[config.mk]
export PLATFORM = asap7
export DESIGN_NAME = fetch_unit
export DESIGN_NICKNAME = d
export VERILOG_FILES = /design/src/rtl/cpu_pipe_pkg.sv /design/src/rtl/fetch_queue.sv /design/src/rtl/fetch_unit.sv
export SDC_FILE = /design/constraint.sdc
export NUM_CORES = 1
export LEC_CHECK = 0
export BUFFER_PORTS_ARGS = -buffer_cell BUFx4_ASAP7_75t_R
export CELL_PAD_IN_SITES_DETAIL_PLACEMENT = 0
export CELL_PAD_IN_SITES_GLOBAL_PLACEMENT = 1
export CORE_UTILIZATION = 38
export CORNER = TC
export CTS_CLUSTER_SIZE = 25
export DETAILED_ROUTE_END_ITERATION = 16
export GPL_ROUTABILITY_DRIVEN = 0
export PLACE_DENSITY_LB_ADDON = 0.12
export SLEW_MARGIN = 20
export SYNTH_ARGS = -nofsm -noshare
export SYNTH_HDL_FRONTEND = slang
export SYNTH_SLANG_ARGS = --single-unit
[constraint.sdc]
# times in ps, capacitances in fF
create_clock -name clk -period 710 [get_ports clk]
set_input_delay 106.5 -clock clk [delete_from_list [all_inputs] [get_ports clk]]
set_output_delay 106.5 -clock clk [all_outputs]
set_load 2 [all_outputs]
[src/rtl/cpu_pipe_pkg.sv]
// Shared types and widths for the CPU front-end pipeline.
package cpu_pipe_pkg;

    localparam int unsigned PC_W    = 16;
    localparam int unsigned INSTR_W = 16;

    typedef enum logic [1:0] {
        FLUSH_NONE   = 2'b00,
        FLUSH_BUBBLE = 2'b01,
        FLUSH_KILL   = 2'b10
    } flush_t;

    typedef struct packed {
        logic [PC_W-1:0]    pc;
        logic [INSTR_W-1:0] instr;
    } fetch_entry_t;

endpackage

[src/rtl/fetch_queue.sv]
// Small synchronous FIFO of fetched {pc, instr} entries with a single-cycle clear.
module fetch_queue
    import cpu_pipe_pkg::*;
#(
    parameter int unsigned Depth = 2,
    parameter int unsigned CntW  = $clog2(Depth + 1)
) (
    input  logic            clk_i,
    input  logic            rst_i,
    input  logic            push_i,
    input  fetch_entry_t    push_data_i,
    input  logic            pop_i,
    input  logic            clear_i,
    output fetch_entry_t    head_o,
    output logic [CntW-1:0] count_o,
    output logic            empty_o,
    output logic            full_o
);

    localparam int unsigned PtrW = (Depth > 1) ? $clog2(Depth) : 1;

    fetch_entry_t    mem_q [Depth];
    logic [PtrW-1:0] rd_ptr_q, rd_ptr_d;
    logic [PtrW-1:0] wr_ptr_q, wr_ptr_d;
    logic [CntW-1:0] count_q, count_d;
    logic            do_push, do_pop;

    function automatic logic [PtrW-1:0] ptr_inc(input logic [PtrW-1:0] p);
        return (p == PtrW'(Depth - 1)) ? '0 : p + PtrW'(1);
    endfunction

    assign empty_o = (count_q == '0);
    assign full_o  = (count_q == CntW'(Depth));
    assign count_o = count_q;
    assign head_o  = mem_q[rd_ptr_q];

    always_comb begin
        do_push  = push_i && !full_o;
        do_pop   = pop_i && !empty_o;
        rd_ptr_d = do_pop ? ptr_inc(rd_ptr_q) : rd_ptr_q;
        wr_ptr_d = do_push ? ptr_inc(wr_ptr_q) : wr_ptr_q;
        count_d  = count_q + CntW'(do_push) - CntW'(do_pop);
        if (clear_i) begin
            rd_ptr_d = '0;
            wr_ptr_d = '0;
            count_d  = '0;
        end
    end

    always_ff @(posedge clk_i) begin
        if (rst_i) begin
            rd_ptr_q <= '0;
            wr_ptr_q <= '0;
            count_q  <= '0;
        end else begin
            rd_ptr_q <= rd_ptr_d;
            wr_ptr_q <= wr_ptr_d;
            count_q  <= count_d;
        end
    end

    always_ff @(posedge clk_i) begin
        if (do_push && !clear_i) begin
            mem_q[wr_ptr_q] <= push_data_i;
        end
    end

endmodule

[src/rtl/fetch_unit.sv]
// Instruction-fetch stage: owns the fetch PC, issues credit-limited memory requests,
// queues responses and drops those made stale by a branch redirect.
module fetch_unit
    import cpu_pipe_pkg::*;
#(
    parameter logic [PC_W-1:0] RESET_PC = '0,
    parameter int unsigned     QDEPTH   = 2
) (
    input  logic               clk,
    input  logic               reset,
    input  logic               stall,
    input  logic               branch_taken,
    input  logic [PC_W-1:0]    branch_target,
    output logic               imem_req_valid,
    input  logic               imem_req_ready,
    output logic [PC_W-1:0]    imem_req_addr,
    input  logic               imem_rsp_valid,
    input  logic [INSTR_W-1:0] imem_rsp_data,
    output logic [PC_W-1:0]    pc,
    output logic [INSTR_W-1:0] instruction,
    output logic [1:0]         flush
);

    localparam int unsigned   CntW      = $clog2(QDEPTH + 1);
    localparam logic [CntW:0] CreditMax = (CntW + 1)'(QDEPTH);

    logic [PC_W-1:0] fetch_pc_q, fetch_pc_d;
    logic [PC_W-1:0] rsp_pc_q, rsp_pc_d;
    logic [CntW-1:0] inflight_q, inflight_d;
    logic [CntW-1:0] drop_q, drop_d;
    logic            boot_q;

    fetch_entry_t    q_head;
    logic [CntW-1:0] q_count;
    logic            q_empty, q_full, q_push, q_pop;
    logic            accept;

    fetch_queue #(
        .Depth(QDEPTH),
        .CntW (CntW)
    ) u_queue (
        .clk_i      (clk),
        .rst_i      (reset),
        .push_i     (q_push),
        .push_data_i('{pc: rsp_pc_q, instr: imem_rsp_data}),
        .pop_i      (q_pop),
        .clear_i    (branch_taken),
        .head_o     (q_head),
        .count_o    (q_count),
        .empty_o    (q_empty),
        .full_o     (q_full)
    );

    // Credits count stale requests too, so the queue can never overflow.
    assign imem_req_valid = !reset && !boot_q && !branch_taken
                            && (({1'b0, inflight_q} + {1'b0, q_count}) < CreditMax);
    assign imem_req_addr  = fetch_pc_q;
    assign accept         = imem_req_valid && imem_req_ready;

    always_comb begin
        q_push = !reset && !branch_taken && imem_rsp_valid && (drop_q == '0) && !q_full;
        q_pop  = !reset && !branch_taken && !stall && !q_empty;

        fetch_pc_d = fetch_pc_q;
        rsp_pc_d   = rsp_pc_q;
        inflight_d = inflight_q + CntW'(accept) - CntW'(imem_rsp_valid);
        drop_d     = drop_q;

        if (branch_taken) begin
            fetch_pc_d = branch_target;
            rsp_pc_d   = branch_target;
            // Every request still outstanding after this edge belongs to the old path.
            drop_d     = inflight_q - CntW'(imem_rsp_valid);
        end else begin
            if (accept) fetch_pc_d = fetch_pc_q + PC_W'(1);
            if (q_push) rsp_pc_d = rsp_pc_q + PC_W'(1);
            if (imem_rsp_valid && (drop_q != '0)) drop_d = drop_q - CntW'(1);
        end
    end

    always_comb begin
        pc          = rsp_pc_q;
        instruction = '0;
        flush       = FLUSH_BUBBLE;
        if (reset) begin
            pc = RESET_PC;
        end else begin
            if (!q_empty) begin
                pc          = q_head.pc;
                instruction = q_head.instr;
                flush       = FLUSH_NONE;
            end
            if (branch_taken) begin
                instruction = '0;
                flush       = FLUSH_KILL;
            end
        end
    end

    always_ff @(posedge clk) begin
        if (reset) begin
            fetch_pc_q <= RESET_PC;
            rsp_pc_q   <= RESET_PC;
            inflight_q <= '0;
            drop_q     <= '0;
            boot_q     <= 1'b1;
        end else begin
            fetch_pc_q <= fetch_pc_d;
            rsp_pc_q   <= rsp_pc_d;
            inflight_q <= inflight_d;
            drop_q     <= drop_d;
            boot_q     <= 1'b0;
        end
    end

endmodule

==> results of run 1 <==
logic make-up after synthesis:
family,count (synthesis),share of synthesized area (%)
xor gates and xnor gates,8,1.59
AOI/OAI and AO/OA,211,28.7
and+or+nand+nor,212,23.4
DFF,106,38.0
buffers and inverters,114,8.33
critical path, stage by stage, from the launching register on:
cell	delay (ps)
DFFHQNx1	131
AOI211x1	129
OA211x2	85
BUFx4	30
cell usage after synthesis (17+ instances only):
library cell,n
DFFHQNx1,106
INVx1,57
OA21x2,53
NAND2x1,50
AND3x1,49
BUFx2,48
NOR2x1,46
AO21x1,42
AOI21x1,42
AND2x2,25
AO32x1,23
OA211x2,22
AO221x1,17
sequential cells by signal, indices dropped and copies added (netlist names), named ones only:
register          cells
u_queue.rd_ptr_q      1
drop_q                2
rsp_pc_q             16
boot_q                1
imem_req_addr        16
u_queue.wr_ptr_q      1
inflight_q            2
u_queue.count_o       2
u_queue.mem_q        64
per-stage QoR:
step / hold WS (ps) / area [um^2] / power (mW)
after floorplan: 50.4 / 81.4 / 0.315
after global placement: 51.4 / 89.8 / 0.332
after detailed placement: 52.0 / 89.8 / 0.333
after CTS: 51.1 / 92.1 / 0.450
after global routing: 52.9 / 92.1 / 0.461
final: 50.9 / 92.1 / 0.447
path summary, 6_finish.rpt:
kind | to | from | slack [ps] | cells past startpoint
worst max-delay path | instruction[7] | u_queue.count_o[0] | 155 | 3
worst min-delay path | u_queue.mem_q[1][26] | u_queue.mem_q[1][26] | 51 | 1
worst max register to register | rsp_pc_q[11] | u_queue.count_o[0] | 267 | 6
worst min register to register | u_queue.mem_q[1][26] | u_queue.mem_q[1][26] | 51 | 1
power breakdown:
part,total (mW),internal (mW),switching (mW),leakage (nW)
combinational,0.0872,0.0513,0.0359,57.8
clock,0.123,0.0574,0.0652,3.21
sequential,0.238,0.216,0.0215,23.9
total,0.447,0.325,0.123,84.8
area by class of cell:
class | count | share of cell area (%)
clock buffer | 12 | 2.07
clock inverter | 4 | 0.475
inverter | 57 | 2.71
multi-input combinational | 431 | 47.4
sequential | 106 | 33.6
tap | 106 | 3.36
timing repair buffer | 94 | 10.4
layout by cell type, fill, tap and decap left out, types with 2 or more instances in the layout:
master,count
AND2x2,25
AND3x1,49
AND4x1,4
AO21x1,42
AO221x1,17
AO22x1,3
AO32x1,23
AOI211x1,2
AOI21x1,42
BUFx24,2
BUFx3,5
BUFx4,97
DFFHQNx1,105
INVx1,57
INVx5,2
INVx6,2
NAND2x1,50
NAND3x1,2
NOR2x1,46
OA211x2,22
OA21x2,53
OAI21x1,5
OR2x2,11
OR3x1,13
OR4x1,6
OR5x1,5
XNOR2x2,4
XOR2x2,3
per-layer routing:
metal  share of wire, %  global-route usage [%]  routed length [um]
M7                    0                       0                   0
M2                   43                    19.5                 794
M4                  6.9                    1.85                 126
M6                    0                       0                   0
M5                  3.2                    2.49                  59
M3                   46                    15.1                 846
==> PnR_summary.wiki, run 1 <==
{| class="wikitable"
! Metric !! Value
|-
| Headroom to the max-slew limit || 43.2%
|-
| Synthesis warning total || 1
|-
| Critical path startpoint category || flop
|-
| First-pass GRT wire length || 2.88 mm
|-
| Skew final || 4.93 ps
|-
| Number of cells upsized or downsized after cts || 0
|-
| Via count of the first global-routing pass || 5570
|-
| Drt first pass iters || 4
|-
| Clock period minus worst slack || 555 ps
|-
| Clock root cell || BUFx4
|-
| DP HPWL || 1.26 mm
|-
| Post-synthesis cell area || 81.4 um^2
|-
| DRC errors left || 0
|-
| Fraction of synthesized cell area taken by the top area cell type || 38.0%
|-
| Count of inserted antenna diode cells || 0
|-
| Pin count of the biggest net entering global routing || 50
|-
| Max-cap viol count || 0
|-
| FF+latch count, synth || 106
|-
| Status || finished clean
|-
| Global route total overflow || 0
|-
| Cells after synthesis || 651
|-
| Number of nets with antenna violations after detailed routing || 0
|-
| Post-synthesis net count || 689
|-
| Library cell with the largest summed area after synthesis || DFFHQNx1
|-
| Max Clk Rate || 1800 MHz
|-
| Final worst path period share || 78.2%
|-
| Layout Utilization || 44.1%
|-
| GRT Total Usage || 7.97%
|-
| WS Path Type || flop to primary output
|-
| Clock tree from TritonCTS || done
|-
| Syn_area_per_cell || 0.125 um^2
|-
| DR vias/cell || 7.41
|-
| Clock transition at path regs || 33 ps
|-
| Maximum count of clock buffers along a single path || 2
|-
| Count of endpoints failing hold in the final timing report || 0
|-
| Max IR drop VDD || 1280 uV
|-
| Hold crit path type || flop to flop
|-
| Number of library cell types mapped by synthesis || 29
|-
| Tightest Pin Transition || 182 ps
|-
| Sinks on the clock net || 106
|-
| Initial core utilization || 39.0%
|-
| Average wire per standard cell || 2.26 um
|-
| Layout Cells excl Fill || 810
|-
| Sequential element share of the synthesized area || 38.0%
|-
| Quantity of I/O buffers inserted on ports || 88
|-
| Share of layout cells above drive strength 1 || 32.8%
|-
| Crit path capture type || primary output
|-
| Unrepaired setup endpoints after global routing || no
|-
| Static leakage power || 84.8 nW
|-
| Peak fanout along the critical path || 23
|-
| Floorplan die area || 277 um^2
|-
| Core Region || 209 um^2
|-
| Sequential cell area || 30.9 um^2
|-
| Sum of routed wire length over all layers || 1.83 mm
|-
| # H-tree levels || 3
|-
| Initial detailed-routing violation count || 142
|-
| Total Nets Final || 737
|-
| Data required time of the critical path || 604 ps
|-
| Placed cell count || 794
|-
| Number of buffers inserted by post-CTS setup repair || 0
|-
| Setup TNS || 0 ps
|-
| Detailed-route via count || 6002
|-
| Most area-consuming cells after synthesis || DFFHQNx1 38%, OA21x2 6.6%, AOI21x1 6.0%, NAND2x1 5.4%, AND3x1 5.3%
|-
| Setup violation total in the final timing report || 0
|-
| Quantity of hold-fixing buffers added after cts || 0
|-
| Max Slew Vio Count || 0
|-
| CP arrival || 449 ps
|-
| Post-synthesis to final-layout area growth || 13.2%
|-
| Height of the chip || 16.6 um
|-
| Worst-case setup margin in the final layout || 155 ps
|-
| Ys flop type || DFFHQNx1
|-
| Pwr Density || 4860 mW/mm^2
|-
| Fill cells || 1057
|-
| Setup Slack @ Placement || 191 ps
|-
| Core Rows || 53
|-
| Width of the die || 16.6 um
|-
| Clock insertion delay at the later pin of the skew report || 68 ps
|-
| Async set-reset flop share out of synthesis || 0%
|-
| Area of the multi-input gates || 43.7 um^2
|-
| Num CTS Buffers || 9
|-
| I/O pins || 89
|}
(Power assumes the default switching activity.)
==> run 2, diff against run 1 <==
==> constraint.sdc (replaced) <==
# times in ps, capacitances in fF
create_clock -name clk -period 540 [get_ports clk]
set_input_delay 81 -clock clk [delete_from_list [all_inputs] [get_ports clk]]
set_output_delay 81 -clock clk [all_outputs]
set_load 2 [all_outputs]
==> run 2 against run 1 <==
  * Flip-flop and latch count is the same
  * Via count is essentially flat
  * Utilization grew 0.31 points
  * Register-to-register slack lost 120 ps
  * Largest power group unchanged
  * Cell count grew 0.74%
==> PnR_summary.wiki, run 2 (synthesized netlist as in run 1, its figures left out) <==
{| class="wikitable"
! Metric !! Value
|-
| Sum of routed wire length over all layers || 1.83 mm (about the same)
|-
| Clock root cell || BUFx4 (unchanged)
|-
| Hold crit path type || primary input to flop (was flop to flop)
|-
| Headroom to the max-slew limit || 48.8% (was 43.2%)
|-
| Commonest non-fill, non-tap cell in the layout || DFFHQNx1 (unchanged)
|-
| Tightest Pin Transition || 164 ps (was 182 ps)
|-
| Max IR drop VDD || 2060 uV (was 1280 uV)
|-
| Max-cap viol count || 0 (unchanged)
|-
| Crit path capture type || primary output (unchanged)
|-
| Count of endpoints failing hold in the final timing report || 0 (unchanged)
|-
| Register-to-Register Path Depth || 6 (unchanged)
|-
| Number of buffers inserted by post-CTS setup repair || 0 (unchanged)
|-
| # H-tree levels || 3 (unchanged)
|-
| Global route total overflow || 0 (unchanged)
|-
| Detailed-route via count || 5997 (was 6002)
|-
| Static leakage power || 85.7 nW (was 84.8 nW)
|-
| Drt first pass iters || 4 (unchanged)
|-
| Post-synthesis to final-layout area growth || 14.0% (was 13.2%)
|-
| Initial detailed-routing violation count || 134 (was 142)
|-
| Setup violation total in the final timing report || 0 (unchanged)
|-
| Register-to-Register Setup Slack || 144 ps (was 267 ps)
|-
| Floorplan die area || 277 um^2 (unchanged)
|-
| Launching instance or port of the critical path || u_queue.count_o[0] (unchanged)
|-
| Placed cell area || 90.2 um^2 (was 89.8 um^2)
|-
| Clock period minus worst slack || 487 ps
|-
| Area of the multi-input gates || 43.7 um^2 (unchanged)
|-
| Launch point of the worst hold path || imem_rsp_data[4] (was u_queue.mem_q[1][26])
|-
| Quantity of hold-fixing buffers added after cts || 0 (unchanged)
|-
| Number of cells upsized or downsized after cts || 0 (unchanged)
|-
| Quantity of I/O buffers inserted on ports || 88 (unchanged)
|-
| Num CTS Buffers || 9 (unchanged)
|-
| Standard cell with the maximum stage delay on the critical path || AOI211x1 (was DFFHQNx1)
|-
| Biggest cell delay along the critical path || 111 ps (was 131 ps)
|-
| Setup Slack @ Placement || 123 ps (was 191 ps)
|-
| Max Clk Rate || 2060 MHz
|-
| Core Region || 209 um^2 (unchanged)
|-
| Number of nets with antenna violations after detailed routing || 0 (unchanged)
|-
| GRT Total Usage || 7.98% (was 7.97%)
|-
| Overall power || 588 uW (was 447 uW)
|-
| DRC errors left || 0 (unchanged)
|-
| Setup TNS || 0 ps (unchanged)
|-
| Clock tree from TritonCTS || done (unchanged)
|-
| Pin count of the biggest net entering global routing || 39 (was 50)
|-
| Worst hold path stage count || 2 (was 1)
|-
| Height of the chip || 16.6 um (unchanged)
|-
| CP Cell Sequence || AOI211x1 > OA211x2 > BUFx4 (unchanged)
|-
| Terminus of the critical flop-to-flop path || rsp_pc_q[10] (was rsp_pc_q[11])
|-
| Clock insertion delay at the later pin of the skew report || 68 ps (about the same)
|-
| Worst-case setup margin in the final layout || 53.5 ps (was 155 ps)
|-
| Via count of the first global-routing pass || 5732 (was 5570)
|-
| CP arrival || 406 ps (was 449 ps)
|-
| Clock transition at path regs || 34 ps (was 33 ps)
|-
| Maximum count of clock buffers along a single path || 2 (unchanged)
|-
| Fill cells || 1050 (was 1057)
|-
| Critical path startpoint category || flop (unchanged)
|-
| Pwr Density || 6340 mW/mm^2 (was 4860 mW/mm^2)
|-
| Max FFs per register || 64 (unchanged)
|-
| Sinks on the clock net || 106 (unchanged)
|-
| Hold endpoint || u_queue.mem_q[0][4] (was u_queue.mem_q[1][26])
|-
| Initial core utilization || 39.0% (unchanged)
|-
| Width of the die || 16.6 um (unchanged)
|-
| Skew final || 4.90 ps (was 4.93 ps)
|-
| Count of inserted antenna diode cells || 0 (unchanged)
|-
| Unrepaired setup endpoints after global routing || no (unchanged)
|-
| I/O pins || 89 (unchanged)
|-
| DP HPWL || 1.26 mm (about the same)
|-
| DR vias/cell || 7.35 (was 7.41)
|-
| WS Path Type || flop to primary output (unchanged)
|-
| Post-Layout Inst Area || 92.8 um^2 (was 92.1 um^2)
|-
| Critical R2R Launch || u_queue.count_o[0] (unchanged)
|-
| Register name with the most flops || u_queue.mem_q (unchanged)
|-
| First-pass GRT wire length || 2.90 mm (was 2.88 mm)
|-
| Max Slew Vio Count || 0 (unchanged)
|-
| Share of layout cells above drive strength 1 || 33.4% (was 32.8%)
|-
| Worst-case hold slack || 35.8 ps (was 50.9 ps)
|-
| Total Nets Final || 743 (was 737)
|-
| Peak fanout along the critical path || 17 (was 23)
|-
| Sequential cell area || 30.9 um^2 (unchanged)
|-
| Data required time of the critical path || 459 ps (was 604 ps)
|-
| Final worst path period share || 90.1%
|-
| Core Rows || 53 (unchanged)
|-
| Status || finished clean (unchanged)
|-
| Average wire per standard cell || 2.25 um (was 2.26 um)
|-
| Leading cell types in the layout, fill and taps excluded || 105 x DFFHQNx1, 97 x BUFx4, 57 x INVx1, 53 x OA21x2, 50 x NAND2x1 (unchanged)
|}
-- run 2: critical path, delay by kind of cell (launching register included) --
family	cells	cell delay [ps]
AO/OA/AOI/OAI	2	193
buffers and inverters	1	30
flip-flops	1	110
-- run 2: worst max path at each step --
stage                                       to  cells past startpoint
final                           instruction[7]                      3
after floorplan           u_queue.mem_q[1][10]                      8
after global placement         instruction[14]                      3
after global routing           instruction[10]                      3
after detailed placement          rsp_pc_q[10]                      7
after CTS                      instruction[10]                      3
-- run 2: through the flow --
stage               utilization (%)  instances
detailed placement             43.2        800
finish                         44.5        816
CTS                            44.5        816
global route                   44.5        816
floorplan                         -        651
global placement               43.2        800
-- run 2: report_power, final --
part / internal (mW) / switching, mW / leakage (nW)
logic: 0.0678 / 0.0473 / 58.7
registers: 0.284 / 0.0285 / 23.9
clock network: 0.0754 / 0.0851 / 3.17
total: 0.427 / 0.161 / 85.7
-- run 2: final cells by class --
class	instances	share of cell area, %
Timing Repair Buffer	100	10.8
Multi-Input combinational cell	431	47.1
Clock buffer	12	2.06
Tap cell	106	3.33
Inverter	57	2.69
Sequential cell	106	33.3
Clock inverter	4	0.676
-- run 2: metal layers --
metal / share of wire [%] / global-route usage [%] / routed length [um] / vias up
M3: 46 / 15.0 / 835 / 292
M4: 6.4 / 1.86 / 118 / 57
M6: 0 / 0 / 0 / 0
M5: 2.9 / 2.22 / 54 / 0
M7: 0 / 0 / 0 / -
M2: 45 / 20.0 / 824 / 3278
M1: - / - / - / 2370
